===== src/rtl/lcd_hd44780_capture.sv =====
`default_nettype none
// ============================================================================
// Module   : lcd_hd44780_capture
// Purpose  : Receiving end of an 8-bit HD44780 character-LCD bus. Every write
//            strobe (falling edge of E) is decoded into a command or a data
//            write. The block keeps a 2-line x NCOLS character buffer plus the
//            cursor/display state, and exposes the buffer via a registered
//            read port so a host-side simulator can mirror the panel.
// Ports    : clk_i          system clock
//            reset_i        synchronous, active-high reset
//            lcd_rs_i       bus RS (0 = command, 1 = data), async to clk_i
//            lcd_e_i        bus E strobe, write taken on its falling edge
//            lcd_d_i[7:0]   bus data
//            rd_addr_i      buffer index (line 0: 0..NCOLS-1, line 1: NCOLS..)
//            rd_data_o      buffer[rd_addr_i], one cycle latency
//            cursor_addr_o  DDRAM address counter
//            display_on_o   display-control D bit
//            cursor_on_o    display-control C bit
//            blink_on_o     display-control B bit
//            busy_o         clear sequencer running
//            update_o       one-cycle pulse after any buffer/state change
//            overrun_o      sticky: a strobe arrived while busy and was dropped
// Revision : 1.0 - initial release
// ============================================================================
module lcd_hd44780_capture #(
  parameter int         NCOLS = 16,
  parameter logic [7:0] BLANK = 8'h20,
  localparam int        AW    = $clog2(2*NCOLS)
) (
  input  logic          clk_i,
  input  logic          reset_i,
  input  logic          lcd_rs_i,
  input  logic          lcd_e_i,
  input  logic [7:0]    lcd_d_i,
  input  logic [AW-1:0] rd_addr_i,
  output logic [7:0]    rd_data_o,
  output logic [6:0]    cursor_addr_o,
  output logic          display_on_o,
  output logic          cursor_on_o,
  output logic          blink_on_o,
  output logic          busy_o,
  output logic          update_o,
  output logic          overrun_o
);

  localparam int            c_DEPTH    = 2*NCOLS;
  localparam logic [AW-1:0] c_LAST_IDX = AW'(c_DEPTH-1);
  localparam logic [6:0]    c_NCOLS7   = 7'(NCOLS);
  localparam logic [6:0]    c_LINE1    = 7'h40;
  localparam logic [6:0]    c_LINE1_END = 7'(64 + NCOLS);

  localparam logic [0:0] c_ST_IDLE  = 1'b0;
  localparam logic [0:0] c_ST_CLEAR = 1'b1;

  // --------------------------------------------------------------------------
  // Input synchronizer (2 flops) followed by a "prev" stage. RS/D are taken
  // from the prev stage, i.e. the values present while E was still high.
  // --------------------------------------------------------------------------
  logic       rs_meta_q, rs_sync_q, rs_prev_q;
  logic       e_meta_q,  e_sync_q,  e_prev_q;
  logic [7:0] d_meta_q,  d_sync_q,  d_prev_q;

  always_ff @(posedge clk_i) begin
    if (reset_i) begin
      rs_meta_q <= 1'b0;
      rs_sync_q <= 1'b0;
      rs_prev_q <= 1'b0;
      e_meta_q  <= 1'b0;
      e_sync_q  <= 1'b0;
      e_prev_q  <= 1'b0;
      d_meta_q  <= 8'h00;
      d_sync_q  <= 8'h00;
      d_prev_q  <= 8'h00;
    end else begin
      rs_meta_q <= lcd_rs_i;
      rs_sync_q <= rs_meta_q;
      rs_prev_q <= rs_sync_q;
      e_meta_q  <= lcd_e_i;
      e_sync_q  <= e_meta_q;
      e_prev_q  <= e_sync_q;
      d_meta_q  <= lcd_d_i;
      d_sync_q  <= d_meta_q;
      d_prev_q  <= d_sync_q;
    end
  end

  logic w_strobe;
  assign w_strobe = e_prev_q & ~e_sync_q;

  // --------------------------------------------------------------------------
  // Cursor movement on the 2-line DDRAM map: the end of each visible line
  // region (0x27 / 0x67) wraps to the start of the other line.
  // --------------------------------------------------------------------------
  function automatic logic [6:0] f_move(input logic [6:0] a, input logic inc);
    logic [6:0] r;
    if (inc) begin
      if (a == 7'h27)      r = 7'h40;
      else if (a == 7'h67) r = 7'h00;
      else                 r = a + 7'd1;
    end else begin
      if (a == 7'h00)      r = 7'h67;
      else if (a == 7'h40) r = 7'h27;
      else                 r = a - 7'd1;
    end
    return r;
  endfunction

  // --------------------------------------------------------------------------
  // State / datapath registers
  // --------------------------------------------------------------------------
  logic [0:0]    state_q,   state_d;
  logic [AW-1:0] clr_idx_q, clr_idx_d;
  logic [6:0]    cursor_q,  cursor_d;
  logic          id_q,      id_d;
  logic          cgram_q,   cgram_d;
  logic          disp_q,    disp_d;
  logic          curs_q,    curs_d;
  logic          blink_q,   blink_d;
  logic          update_q,  update_d;
  logic          overrun_q, overrun_d;
  logic [7:0]    rd_data_q, rd_data_d;

  logic          w_clr_start;
  logic          w_data_we;
  logic          w_clearing;

  // Buffer index for the current cursor address
  logic          w_in_line0, w_in_line1;
  logic [6:0]    w_wr_idx7;
  logic [AW-1:0] w_wr_idx;

  assign w_in_line0 = (cursor_q < c_NCOLS7);
  assign w_in_line1 = (cursor_q >= c_LINE1) && (cursor_q < c_LINE1_END);
  assign w_wr_idx7  = w_in_line0 ? cursor_q : (cursor_q - c_LINE1 + c_NCOLS7);
  assign w_wr_idx   = w_wr_idx7[AW-1:0];

  // --------------------------------------------------------------------------
  // FSM: state register
  // --------------------------------------------------------------------------
  always_ff @(posedge clk_i) begin
    if (reset_i) begin
      state_q   <= c_ST_CLEAR;
      clr_idx_q <= '0;
    end else begin
      state_q   <= state_d;
      clr_idx_q <= clr_idx_d;
    end
  end

  // --------------------------------------------------------------------------
  // FSM: next state
  // --------------------------------------------------------------------------
  always_comb begin
    state_d   = state_q;
    clr_idx_d = clr_idx_q;
    case (state_q)
      c_ST_IDLE: begin
        if (w_clr_start) begin
          state_d   = c_ST_CLEAR;
          clr_idx_d = '0;
        end
      end
      c_ST_CLEAR: begin
        if (clr_idx_q == c_LAST_IDX) begin
          state_d   = c_ST_IDLE;
          clr_idx_d = '0;
        end else begin
          clr_idx_d = clr_idx_q + 1'b1;
        end
      end
      default: begin
        state_d   = c_ST_IDLE;
        clr_idx_d = '0;
      end
    endcase
  end

  // --------------------------------------------------------------------------
  // FSM: outputs
  // --------------------------------------------------------------------------
  always_comb begin
    w_clearing = (state_q == c_ST_CLEAR);
    busy_o     = w_clearing;
  end

  // --------------------------------------------------------------------------
  // Strobe decode
  // --------------------------------------------------------------------------
  always_comb begin
    cursor_d    = cursor_q;
    id_d        = id_q;
    cgram_d     = cgram_q;
    disp_d      = disp_q;
    curs_d      = curs_q;
    blink_d     = blink_q;
    update_d    = 1'b0;
    overrun_d   = overrun_q;
    w_clr_start = 1'b0;
    w_data_we   = 1'b0;

    if (w_strobe) begin
      if (w_clearing) begin
        overrun_d = 1'b1;
      end else if (!rs_prev_q) begin
        // Highest set bit selects the command.
        casez (d_prev_q)
          8'b1???????: begin
            cursor_d = d_prev_q[6:0];
            cgram_d  = 1'b0;
            update_d = 1'b1;
          end
          8'b01??????: begin
            cgram_d  = 1'b1;
            update_d = 1'b1;
          end
          8'b001?????: begin
            // function set: nothing to mirror
          end
          8'b0001????: begin
            // D[3]=1 is a display shift, which is not mirrored
            if (!d_prev_q[3]) begin
              cursor_d = f_move(cursor_q, d_prev_q[2]);
              update_d = 1'b1;
            end
          end
          8'b00001???: begin
            disp_d   = d_prev_q[2];
            curs_d   = d_prev_q[1];
            blink_d  = d_prev_q[0];
            update_d = 1'b1;
          end
          8'b000001??: begin
            id_d     = d_prev_q[1];
            update_d = 1'b1;
          end
          8'b0000001?: begin
            cursor_d = 7'h00;
            update_d = 1'b1;
          end
          8'b00000001: begin
            w_clr_start = 1'b1;
            cursor_d    = 7'h00;
            id_d        = 1'b1;
            cgram_d     = 1'b0;
            update_d    = 1'b1;
          end
          default: begin
          end
        endcase
      end else if (!cgram_q) begin
        // Address advances even when the write lands off-screen.
        w_data_we = w_in_line0 | w_in_line1;
        cursor_d  = f_move(cursor_q, id_q);
        update_d  = 1'b1;
      end
    end

    if (w_clearing && (clr_idx_q == c_LAST_IDX)) begin
      update_d = 1'b1;
    end
  end

  always_ff @(posedge clk_i) begin
    if (reset_i) begin
      cursor_q  <= 7'h00;
      id_q      <= 1'b1;
      cgram_q   <= 1'b0;
      disp_q    <= 1'b0;
      curs_q    <= 1'b0;
      blink_q   <= 1'b0;
      update_q  <= 1'b0;
      overrun_q <= 1'b0;
    end else begin
      cursor_q  <= cursor_d;
      id_q      <= id_d;
      cgram_q   <= cgram_d;
      disp_q    <= disp_d;
      curs_q    <= curs_d;
      blink_q   <= blink_d;
      update_q  <= update_d;
      overrun_q <= overrun_d;
    end
  end

  // --------------------------------------------------------------------------
  // Character buffer: single write port (clear sequencer or data write),
  // registered read port.
  // --------------------------------------------------------------------------
  logic [7:0]    mem_q [c_DEPTH];
  logic          w_mem_we;
  logic [AW-1:0] w_mem_widx;
  logic [7:0]    w_mem_wdata;

  always_comb begin
    w_mem_we    = 1'b0;
    w_mem_widx  = w_wr_idx;
    w_mem_wdata = d_prev_q;
    if (w_clearing) begin
      w_mem_we    = 1'b1;
      w_mem_widx  = clr_idx_q;
      w_mem_wdata = BLANK;
    end else if (w_data_we) begin
      w_mem_we    = 1'b1;
    end
  end

  always_ff @(posedge clk_i) begin
    if (!reset_i && w_mem_we) begin
      mem_q[w_mem_widx] <= w_mem_wdata;
    end
  end

  // Out-of-range read detection only exists when the index space is larger
  // than the buffer.
  logic w_rd_valid;
  generate
    if (c_DEPTH == (1 << AW)) begin : g_rd_full
      assign w_rd_valid = 1'b1;
    end else begin : g_rd_part
      assign w_rd_valid = (int'(rd_addr_i) < c_DEPTH);
    end
  endgenerate

  assign rd_data_d = w_rd_valid ? mem_q[rd_addr_i] : 8'h00;

  always_ff @(posedge clk_i) begin
    if (reset_i) begin
      rd_data_q <= 8'h00;
    end else begin
      rd_data_q <= rd_data_d;
    end
  end

  assign rd_data_o     = rd_data_q;
  assign cursor_addr_o = cursor_q;
  assign display_on_o  = disp_q;
  assign cursor_on_o   = curs_q;
  assign blink_on_o    = blink_q;
  assign update_o      = update_q;
  assign overrun_o     = overrun_q;

endmodule
`default_nettype wire


===== config.mk =====
export PLATFORM = ihp-sg13g2
export DESIGN_NAME = lcd_hd44780_capture
export DESIGN_NICKNAME = d
export VERILOG_FILES = /design/src/rtl/lcd_hd44780_capture.sv
export SDC_FILE = /design/constraint.sdc
export NUM_CORES = 1
export LEC_CHECK = 0
export ABC_CLOCK_PERIOD_IN_PS = 1500
export BUFFER_PORTS_ARGS = -buffer_cell sg13g2_buf_1
export CAP_MARGIN = 5
export CORE_ASPECT_RATIO = 1.4
export CORE_MARGIN = 25
export CORE_UTILIZATION = 55
export DETAILED_ROUTE_END_ITERATION = 10
export HOLD_SLACK_MARGIN = 0.1
export MAX_ROUTING_LAYER = Metal4
export PLACE_DENSITY = 0.85
export RECOVER_POWER = 100
export SKIP_CTS_REPAIR_TIMING = 1
export SKIP_LAST_GASP = 1
export SYNTH_ARGS = -nofsm -noshare
export SYNTH_HDL_FRONTEND = slang
export SYNTH_SLANG_ARGS = --single-unit

===== constraint.sdc =====
create_clock -name clk_i -period 1.5 [get_ports clk_i]
set_clock_uncertainty 0.2 [all_clocks]
set_input_delay 0.15 -clock clk_i [delete_from_list [all_inputs] [get_ports clk_i]]
set_output_delay 0.15 -clock clk_i [all_outputs]
set_load 0.01 [all_outputs]

======== Yosys cells after proc, flatten, opt, wreduce, memory -nomap -nowiden ========
Memories as Yosys holds them, arrays and structs flattened. A register that Yosys moved wholly into a read port is not among the register bits.
Index checks and enable logic that the tools add are counted.
Widths: inputs -> output; s select.
cells by class
  $add $sub $neg .......................... 5
  $mul .................................... 0
  divide/modulo/power cells ............... 0
  order comparisons ....................... 3
  equal/unequal tests ..................... 13
  shift-type cells ........................ 0
  muxes and demuxes ....................... 40
  bitwise gates (word level) .............. 5
  reductions and logical operators ........ 16
operator list
  operator             number
  $mux 7               9
  $pmux 7 s3           1
  $mux 1               20
  $mux 5               4
  $eq 7x7->1 const B   2
  $reduce_and 4->1     3
  $pmux 5 s2           1
  $eq 8x1->1 const B   1
  $mux 8               1
  $pmux 1 s2           4
  $add 7x1->7 const B  1
  $eq 7x1->1 const B   1
  $eq 7x6->1 const B   1
  $ge 7x7->1 const B   1
  $logic_not 7->1      1
  $lt 7x5->1 const B   1
  $lt 7x7->1 const B   1
  $sub 7x1->7 const B  1
  $eq 6x1->1 const B   1
  $reduce_or 6->1      1
  $add 5x1->5 const B  1
  $add 5x5->5 const B  1
  $eq 5x1->1 const B   1
  $eq 5x5->1 const B   1
  other kinds (15)     22
storage, ports and cells
  register bits ........................... 50
  bits in latches ......................... 0
  memory bits (writable) .................. 256
  memory bits (read-only) ................. 0
  word-level logic and storage cells ...... 102
  memories ................................ 1
memories
  memory  words  width  rd ports  clocked after memory_dff  wr ports  RTL line  source
  mem_q   32     8      1         1                         1         289       logic [7:0] mem_q [c_DEPTH];

======== Depth between registers and ports, before layout ========
Gate-level depths: netlist of the first run.
  depth in word-level cells ............... 12
  depth in mapped cells ................... 9

======== Worst setup path before layout of the first run ========
No wires, ideal clock.
  kind .................................... in2reg
  start point ............................. in rd_addr_i[0]
  end point ............................... reg rd_data_q[0], in the netlist rd_data_o[0] (read register of mem_q)
  library setup time ...................... 0.118 ns
  arrival time ............................ 1.129 ns
  path slack .............................. 0.053 ns
  stages .................................. 6
  cell sequence ........................... buf_1 -> buf_2 -> mux4_1 -> mux4_1 -> a22oi_1 -> inv_1
RTL lines
  item                RTL line  source
  start: declaration  35        input logic [AW-1:0] rd_addr_i,
  end: declaration    121       logic [7:0] rd_data_q, rd_data_d;

======== Worst setup path after layout of the first run ========
  start point ............................. reg cursor_q[4], in the netlist cursor_addr_o[4]
  end point ............................... mem mem_q[17][6]
on the way
  longest elaborated chain between the ends .. 12
RTL lines
  item                                      RTL line  source
  start: declaration                        113       logic [6:0] cursor_q, cursor_d;
  start signal: assignment                  274       cursor_q <= cursor_d;
  $ge 7x7->1 or $lt 7x7->1 (tied branches)  133       assign w_in_line1 = (cursor_q >= c_LINE1) && (cursor_q < c_LINE1_END);
  $logic_and 1x1->1                         133
  $or 1x1->1                                252       w_data_we = w_in_line0 | w_in_line1;
  $mux 1                                    250       end else if (!cgram_q) begin
  $mux 1                                    204       end else if (!rs_prev_q) begin
  $mux 1                                    202       if (w_clearing) begin
  $mux 1                                    201       if (w_strobe) begin
  $mux 1                                    302       end else if (w_data_we) begin
  $mux 1                                    298       if (w_clearing) begin
  $logic_and 1x1->1                         308       if (!reset_i && w_mem_we) begin
  $mux 1                                    308
  $mux 1 (not written as such)              309       mem_q[w_mem_widx] <= w_mem_wdata;
  end: declaration                          289
Parallel ways exist; a longest one is shown, timed or not.

==> flow_metrics.py, run 1 <==
metrics = {
    "setup_path": {
        "crit_chain": "inv_2 -> o21ai_1 -> o21ai_1 -> buf_2 -> buf_8 -> o21ai_1 -> buf_4 -> nor2_2 -> buf_8 -> mux2_1",
        "crit_required_ps": 1490,
        "worstSetupEndpointType": "register",
        "critPathMaxStageDelay_ps": 220,
        "path_common_cell": "o21ai_1",
        "reg2reg_depth": 10,
        "path_class": "register to register",
        "r2r_slack_ps": -70,
        "crit_arrival_ps": 1560,
        "cp_max_fo": 8,
        "startpoint_type": "register",
        "slowest_stage": "dfrbpq_2",
    },
    "logic_synthesis": {
        "synth_most_common_cell": "dfrbpq_1",
        "yosysUniqueCellTypes": 33,
        "yosys.area.top_type_share_pct": 56.8,
        "synth_area_mm2": 0.0271,
        "ys_top_cells_by_area": "dfrbpq_1 57%, mux2_1 17%, mux4_1 11%",
        "ys_warn_count": 1,
        "ys_top_cells_by_count": "314 x dfrbpq_1, 259 x mux2_1, 80 x mux4_1, 58 x buf_1, 46 x nor2b_1",
        "synth_top_flop_cell": "dfrbpq_1",
        "avgSynthCellArea_um2": 25.3,
        "syn_inst": 1070,
        "ys_ff_latch": 314,
        "synth_top_cell_by_area": "dfrbpq_1",
        "ys_seq_area_share_pct": 56.8,
    },
    "timing": {
        "fmax_mhz": 637,
        "fin_crit_ps": 1570,
        "worst_slack_ps": -69.6,
        "setup_viol": 185,
        "drv_fanout": 0,
        "rsz0062_at_grt": "yes",
        "tightest_slew_ps": 271,
        "slew_violations": 0,
        "finalHoldViolations": 0,
        "period_share_pct": 105,
        "relSlewSlack_pct": 89.2,
    },
    "detailed_routing": {
        "routed_wl_mm": 52.2,
        "dr.pass1.iters": 5,
        "num_vias": 10000,
        "drc": 0,
        "drt-metal2-wl_mm": 29.7,
        "metal4WireLength_mm": 3.41,
        "drt_iter0_drc": 760,
        "avgViaCountPerCell": 6.21,
        "route.antenna.remaining_nets": 0,
        "post_drt_wl_per_cell_um": 32.4,
        "dr_wl_metal3_mm": 19.1,
    },
    "floorplan": {
        "core-area_mm2": 0.0487,
        "dieHeight_um": 313,
        "row_count": 69,
        "pin_count": 38,
        "well_tap_count": 0,
        "die_area_mm2": 0.0743,
        "fp.dieW_um": 238,
        "start_util_pct": 55.6,
    },
    "min_path": {
        "whs_path_depth": 1,
        "hp-class": "register to register",
    },
    "clock_network": {
        "clkTransAtPathRegs_ps": 30,
        "cts_max_level": 3,
        "cts_root_buffer": "buf_8",
        "clock_sinks": 314,
        "cts_tree": "built",
        "clk_latency_ps": 320,
        "cts_buffers": 49,
        "cts_buffer_depth": 3,
    },
    "pwr": {
        "power.density_mw_per_mm2": 558,
        "ir_worst_vdd_v": 0.00678,
        "leakagePower_uw": 1.22,
    },
    "grt": {
        "grt_max_degree": 9,
        "grt_pass1_wl_mm": 75.3,
        "gr-total-overflow": 0,
        "grt_pass1_vias": 10000,
        "antenna_found_initial": 1,
        "grtUsageTotal_pct": 12.2,
    },
    "placed_design": {
        "place_area_mm2": 0.0310,
        "placed_cells": 1515,
        "post-dp-hpwl_mm": 37.4,
        "io_buffers": 37,
        "dp_slack_ps": -247,
        "routabilityCongestion": 0.615,
    },
    "layout": {
        "fin_nets": 1628,
        "utilization_pct": 70.0,
        "fin_area_mm2": 0.0341,
        "ff_latch_area_mm2": 0.0154,
        "multi_input_area_mm2": 0.0106,
        "drive_gt1_share_pct": 14.3,
        "area_growth_pct": 25.9,
        "fillers": 1820,
        "fin_cells": 1610,
        "insertedDiodeCount": 0,
    },
    "outcome": {
        "violations": "setup timing",
        "status": "complete, but fails checks",
    },
    "flow_run": {
        "max_cap_violations": 0,
    },
}
[state kept, by name, summed over array words and instances, names as in the netlist, 5 cells and up]
register / flops
cursor_addr_o: 7
clr_idx_q: 5
mem_q: 256
d_meta_q: 8
d_sync_q: 8
d_prev_q: 8
rd_data_o: 8
[path summary, 6_finish.rpt]
check / from / to
worst max register to register: cursor_addr_o[4]$_SDFFE_PP0P_ / mem_q[17][6]$_DFFE_PP_
worst min register to register: d_meta_q[7]$_SDFF_PP0_ / d_sync_q[7]$_SDFF_PP0_
worst min-delay path: d_meta_q[7]$_SDFF_PP0_ / d_sync_q[7]$_SDFF_PP0_
worst max-delay path: cursor_addr_o[4]$_SDFFE_PP0P_ / mem_q[17][6]$_DFFE_PP_
[routing by layer]
| layer | up-vias | share of wire, % | GRT usage [%] |
|---|---|---|---|
| Metal1 | 4949 | - | - |
| Metal2 | 4645 | 57 | 24.7 |
| Metal4 | 0 | 6.5 | 0.400 |
| Metal3 | 407 | 37 | 11.7 |
| Metal5 | - | 0 | - |
[cells by family after synthesis]
logic type / Yosys count / share of synthesized area [%]
xor+xnor: 8 / 0.429
mux: 339 / 28.6
simple gates: 207 / 6.68
flops: 314 / 56.8
compound gates: 70 / 2.68
other cells: 1 / 0.0268
buf+inv: 131 / 4.79
[cell usage in the layout, fill, tap and decap left out, drive strengths merged]
cell type,netlist,final
nor2b,46,46
nand2,43,43
dfrbpq,314,314
tiehi,1,314
o21ai,22,22
buf,114,309
mux4,80,80
and2,11,11
nor2,40,40
nand2b,13,13
nand3b,3,3
nand3,14,14
and3,6,6
mux2,259,259
dlygate4sd3,0,32
xnor2,8,8
nand4,4,4
or2,5,5
a21oi,24,24
nor4,3,3
a21o,7,7
a22oi,9,9
a221oi,8,8
inv,17,17
nor3,18,18
or3,1,1
[worst max-delay path: cells and delay by family, from the launching register on]
family / cells / cell delay (ps)
buf+inv: 5 / 490
mux: 1 / 180
flops: 1 / 220
simple gates: 1 / 90
compound gates: 3 / 260
[power by group]
part	internal (uW)	switching, uW
Clock	4400	2360
Sequential	11400	30.5
Combinational	445	343
Total	16300	2730
[final cells by class]
class / instances / share of cell area, %
clock buffer: 50 / 6.07
inverter: 17 / 0.287
multi-input combinational: 624 / 31.0
sequential: 314 / 45.1
tie: 314 / 6.68
timing repair buffer: 291 / 10.9
[per-stage QoR]
stage	hold slack, ps	TNS (ps)	power, uW
final	74.1	-3900	19000
after detailed placement	51.0	-12360	12300
after global placement	47.3	-5720	12200
after global routing	95.9	-23430	19400
after CTS	-239	-17970	18900
after floorplan	40.1	0	12100
No activity file was read; power rests on OpenSTA's default activity.
==> run 2: changes to the inputs <==
Settings changed: ABC_CLOCK_PERIOD_IN_PS 1500 to 1550, CORE_UTILIZATION 55 to 62, CTS_BUF_LIST from default to sg13g2_buf_8, PLACE_DENSITY 0.85 to 0.9.
Clock period 1.5 ns to 1.55 ns, I/O delays scaled along.
==> flow_metrics.py, run 2 (synthesized netlist as in run 1, its figures left out) <==
metrics = {
    "detailed_routing": {
        "drt-metal2-wl_mm": 30.2,
        "route.antenna.remaining_nets": 0,
        "dr_wl_metal3_mm": 20.1,
        "metal4WireLength_mm": 6.01,
        "dr.pass1.iters": 5,
        "routed_wl_mm": 56.2,
        "num_vias": 10500,
        "drc": 0,
        "post_drt_wl_per_cell_um": 35.6,
        "drt_iter0_drc": 886,
        "avgViaCountPerCell": 6.66,
    },
    "floorplan": {
        "dieHeight_um": 297,
        "fp.dieW_um": 227,
        "row_count": 65,
        "start_util_pct": 62.6,
        "well_tap_count": 0,
        "die_area_mm2": 0.0674,
        "core-area_mm2": 0.0433,
        "pin_count": 38,
    },
    "layout": {
        "layout_commonest_cell": "tiehi",
        "largest_reg_flops": 256,
        "multi_input_area_mm2": 0.0105,
        "fin_nets": 1598,
        "final_cell_mix": "314 x tiehi, 310 x dfrbpq_1, 259 x mux2_1, 129 x buf_1, 94 x buf_8",
        "fin_area_mm2": 0.0327,
        "ff_latch_area_mm2": 0.0154,
        "fin_cells": 1580,
        "area_growth_pct": 20.7,
        "top_register": "mem_q",
        "fillers": 1449,
        "insertedDiodeCount": 0,
        "drive_gt1_share_pct": 12.7,
        "utilization_pct": 75.5,
    },
    "placed_design": {
        "place_area_mm2": 0.0307,
        "dp_slack_ps": -111,
        "io_buffers": 37,
        "placed_cells": 1488,
        "post-dp-hpwl_mm": 36.9,
        "routabilityCongestion": 0.628,
    },
    "grt": {
        "grtUsageTotal_pct": 13.4,
        "antenna_found_initial": 0,
        "gr-total-overflow": 0,
        "grt_max_degree": 9,
        "grt_pass1_vias": 9959,
        "grt_pass1_wl_mm": 75.8,
    },
    "clock_network": {
        "cts_max_level": 3,
        "clk_latency_ps": 290,
        "cts_buffer_depth": 3,
        "clkTransAtPathRegs_ps": 40,
        "cts_root_buffer": "buf_8",
        "clock_sinks": 314,
        "cts_buffers": 49,
        "cts_tree": "built",
    },
    "setup_path": {
        "r2r_start": "busy_o$_SDFF_PP1_",
        "worstSetupEndpointType": "register",
        "cp_max_fo": 8,
        "startpoint_type": "register",
        "crit_required_ps": 1520,
        "path_class": "register to register",
        "r2r_slack_ps": -100,
        "startpoint": "busy_o$_SDFF_PP1_",
        "crit_arrival_ps": 1620,
    },
    "timing": {
        "worst_slack_ps": -99.8,
        "tns_ps": -6700,
        "finalHoldViolations": 0,
        "drv_fanout": 0,
        "fin_crit_ps": 1650,
        "slew_violations": 0,
        "setup_viol": 210,
        "relSlewSlack_pct": 90.2,
        "fmax_mhz": 606,
        "rsz0062_at_grt": "yes",
        "period_share_pct": 106,
        "tightest_slew_ps": 244,
    },
    "flow_run": {
        "max_cap_violations": 0,
    },
    "pwr": {
        "leakagePower_uw": 0.939,
        "ir_worst_vdd_v": 0.00489,
        "power.density_mw_per_mm2": 497,
    },
    "outcome": {
        "status": "complete, but fails checks",
        "violations": "setup timing",
    },
    "min_path": {
        "hp-class": "register to register",
        "hold_start": "rs_sync_q$_SDFF_PP0_",
    },
}
==> run 2: power breakdown <==
group | switching, uW | total (uW) | internal (uW)
clock | 2030 | 4380 | 2350
sequential | 32.8 | 11100 | 11000
combinational | 346 | 776 | 430
total | 2410 | 16200 | 13800
==> run 2: routing by layer <==
layer	global-route usage [%]	vias to the layer above	share of wire [%]
Metal1	-	4877	-
Metal2	26.7	4971	54
Metal3	12.8	679	36
Metal4	0.786	0	11
Metal5	-	-	0
==> run 2: worst paths after layout <==
check	endpoint	cells past startpoint
max	mem_q[28][0]$_DFFE_PP_	8
min	rs_prev_q$_SDFF_PP0_	1
max reg2reg	mem_q[28][0]$_DFFE_PP_	8
min reg2reg	rs_prev_q$_SDFF_PP0_	1
==> run 2: cell type report <==
type / count / share of cell area, %
clock buffers: 49 / 3.54
clock inverters: 1 / 0.0555
inverters: 17 / 0.294
multi-input cells: 624 / 32.2
flip-flops and latches: 314 / 47.1
tie cells: 314 / 6.97
repair buffers: 261 / 9.91
==> run 2: worst max-delay path, cell delays in order (launching register included) <==
cell      delay [ps]
dfrbpq_2         230
buf_1            120
nand2_1           80
o21ai_1           60
buf_2            160
nand2_1          200
nor2_1           170
buf_8            140
mux2_1           170
==> run 2: metrics by stage <==
stage	hold WS, ps	total power [uW]
finish	97.4	16200
global route	110	16600
CTS	-207	16100
detailed placement	47.8	11900
global placement	47.0	11800
floorplan	45.1	11700
==> run 3: changes to the inputs <==
Settings changed: CELL_PAD_IN_SITES_DETAIL_PLACEMENT from default to 1, CELL_PAD_IN_SITES_GLOBAL_PLACEMENT from default to 2, CORE_UTILIZATION 62 to 48.
==> flow_metrics.py, run 3 (synthesized netlist as in run 1, its figures left out) <==
metrics = {
    "outcome": {
        "status": "complete, but fails checks",
        "violations": "hold timing, setup timing",
    },
    "floorplan": {
        "row_count": 73,
        "dieHeight_um": 331,
        "fp.dieW_um": 251,
        "core-area_mm2": 0.0552,
        "die_area_mm2": 0.0830,
        "start_util_pct": 49.0,
        "pin_count": 38,
        "well_tap_count": 0,
    },
    "layout": {
        "fin_area_mm2": 0.0328,
        "fin_cells": 1591,
        "final_cell_mix": "314 x tiehi, 313 x dfrbpq_1, 259 x mux2_1, 136 x buf_1, 98 x buf_8",
        "largest_reg_flops": 256,
        "area_growth_pct": 21.0,
        "layout_commonest_cell": "tiehi",
        "drive_gt1_share_pct": 12.7,
        "top_register": "mem_q",
        "fin_nets": 1608,
        "insertedDiodeCount": 0,
    },
    "pwr": {
        "comb_power_share_pct": 4.6,
        "total_power_uw": 16200,
        "pwr-share-clk_pct": 26.9,
        "leakagePower_uw": 1.47,
        "ir_worst_vdd_v": 0.00832,
        "internal_power_uw": 13800,
        "power.density_mw_per_mm2": 494,
        "p_switching_uw": 2360,
        "seqPwrFrac_pct": 68.5,
        "switching_share_pct": 14.6,
    },
    "placed_design": {
        "io_buffers": 37,
        "placed_cells": 1503,
        "post-dp-hpwl_mm": 39.4,
        "routabilityCongestion": 0.617,
        "place_area_mm2": 0.0308,
    },
    "clock_network": {
        "cts_tree": "built",
        "cts_root_buffer": "buf_8",
        "cts_buffers": 49,
        "clkTransAtPathRegs_ps": 30,
        "clk_latency_ps": 300,
        "clock_sinks": 314,
        "cts_buffer_depth": 3,
        "cts_max_level": 3,
    },
    "min_path": {
        "hp-class": "input pin to register",
        "worstHoldEndpoint": "update_o$_SDFF_PP0_",
        "whs_path_depth": 3,
        "hold_start": "reset_i",
    },
    "setup_path": {
        "crit_required_ps": 1520,
        "crit_chain": "buf_1 -> nand2_1 -> o21ai_1 -> nor2b_1 -> buf_2 -> nand2_2 -> buf_8 -> mux2_1",
        "path_class": "register to register",
        "worstSetupEndpointType": "register",
        "critPathTopFamily": "buffers and inverters",
        "r2r_start": "cursor_addr_o[2]$_SDFFE_PP0P_",
        "r2r_slack_ps": -60,
        "reg2reg_depth": 8,
        "slowest_stage": "dfrbpq_1",
        "crit_arrival_ps": 1580,
        "critical_path_buf_inv_count": 3,
        "cp_max_fo": 8,
        "r2r-end": "mem_q[15][1]$_DFFE_PP_",
        "startpoint_type": "register",
        "critPathMaxStageDelay_ps": 260,
    },
    "timing": {
        "timing.hold.ws_ps": -4.95,
        "relSlewSlack_pct": 87.3,
        "fin_crit_ps": 1610,
        "tightest_slew_ps": 320,
        "rsz0062_at_grt": "yes",
        "drv_fanout": 0,
        "slew_violations": 0,
        "worst_slack_ps": -61.5,
        "fmax_mhz": 621,
        "setup_viol": 55,
        "finalHoldViolations": 1,
        "period_share_pct": 104,
    },
    "flow_run": {
        "max_cap_violations": 0,
    },
    "detailed_routing": {
        "dr.pass1.iters": 4,
        "post_drt_wl_per_cell_um": 32.9,
        "drt-metal2-wl_mm": 31.4,
        "dr_wl_metal3_mm": 19.8,
        "metal4WireLength_mm": 1.08,
        "avgViaCountPerCell": 5.90,
        "drt_iter0_drc": 485,
        "drc": 0,
        "num_vias": 9389,
        "routed_wl_mm": 52.3,
        "route.antenna.remaining_nets": 0,
    },
    "grt": {
        "grtUsageTotal_pct": 11.3,
        "grt_pass1_wl_mm": 77.3,
        "gr-total-overflow": 0,
        "antenna_found_initial": 0,
        "grt_max_degree": 9,
        "grt_pass1_vias": 10200,
    },
}
run 3: cell count changes in the layout (fill, tap and decap cells not counted), sizes merged:
| cell | previous run | this run |
|---|---|---|
| dlygate4sd3 | 29 | 28 |
| buf | 281 | 292 |
| inv | 18 | 19 |
run 3: layer usage:
layer   part of all wire, %  GRT usage [%]
Metal2                   60           22.6
Metal5                    0              -
Metal4                  2.1              0
Metal3                   38           11.3
run 3: through the flow:
step | worst slack, ps | setup TNS [ps] | utilization (%)
finish | -61.5 | -1810 | 59.3
global route | -149 | -16510 | 59.3
CTS | -144 | -4130 | 58.0
detailed placement | -133 | -2150 | 55.8
global placement | -94.0 | -1300 | 55.8
floorplan | 97.6 | 0 | -
run 3: cell type report:
type | count | area, um2
Fill cell | 3198 | 22500
Sequential cell | 314 | 15400
Multi-Input combinational cell | 624 | 10500
Timing Repair Buffer | 271 | 3330
Tie cell | 314 | 2280
Clock buffer | 49 | 1160
Inverter | 17 | 96.2
Clock inverter | 2 | 16.3
run 3: worst max-delay path by stage:
stage,end,slack [ps],depth (start not counted),start
after global routing,mem_q[14][0]$_DFFE_PP_,-150,8,cursor_addr_o[2]$_SDFFE_PP0P_
after detailed placement,mem_q[22][2]$_DFFE_PP_,-130,8,rs_prev_q$_SDFF_PP0_
after global placement,rd_data_o[3]$_SDFF_PP0_,-90,8,rd_addr_i[2]
final,mem_q[15][1]$_DFFE_PP_,-60,8,cursor_addr_o[2]$_SDFFE_PP0P_
after CTS,mem_q[22][1]$_DFFE_PP_,-140,8,rs_prev_q$_SDFF_PP0_
after floorplan,rd_data_o[0]$_SDFF_PP0_,100,6,rd_addr_i[0]
run 3: power groups by stage:
stage / Sequential (uW) / Combinational (uW) / Clock, uW
after floorplan: 11200 / 510 / 0
after global placement: 11200 / 666 / 0
after detailed placement: 11200 / 672 / 0
after CTS: 11100 / 674 / 4380
after global routing: 11100 / 802 / 4660
final: 11100 / 750 / 4350
run 3: worst reg2reg max path, stage delays in order, from the launching register on:
cell and delay (ps):
dfrbpq_1 260, buf_1 120, nand2_1 60, o21ai_1 170, nor2b_1 180, buf_2 160, nand2_2 80, buf_8 100
mux2_1 140
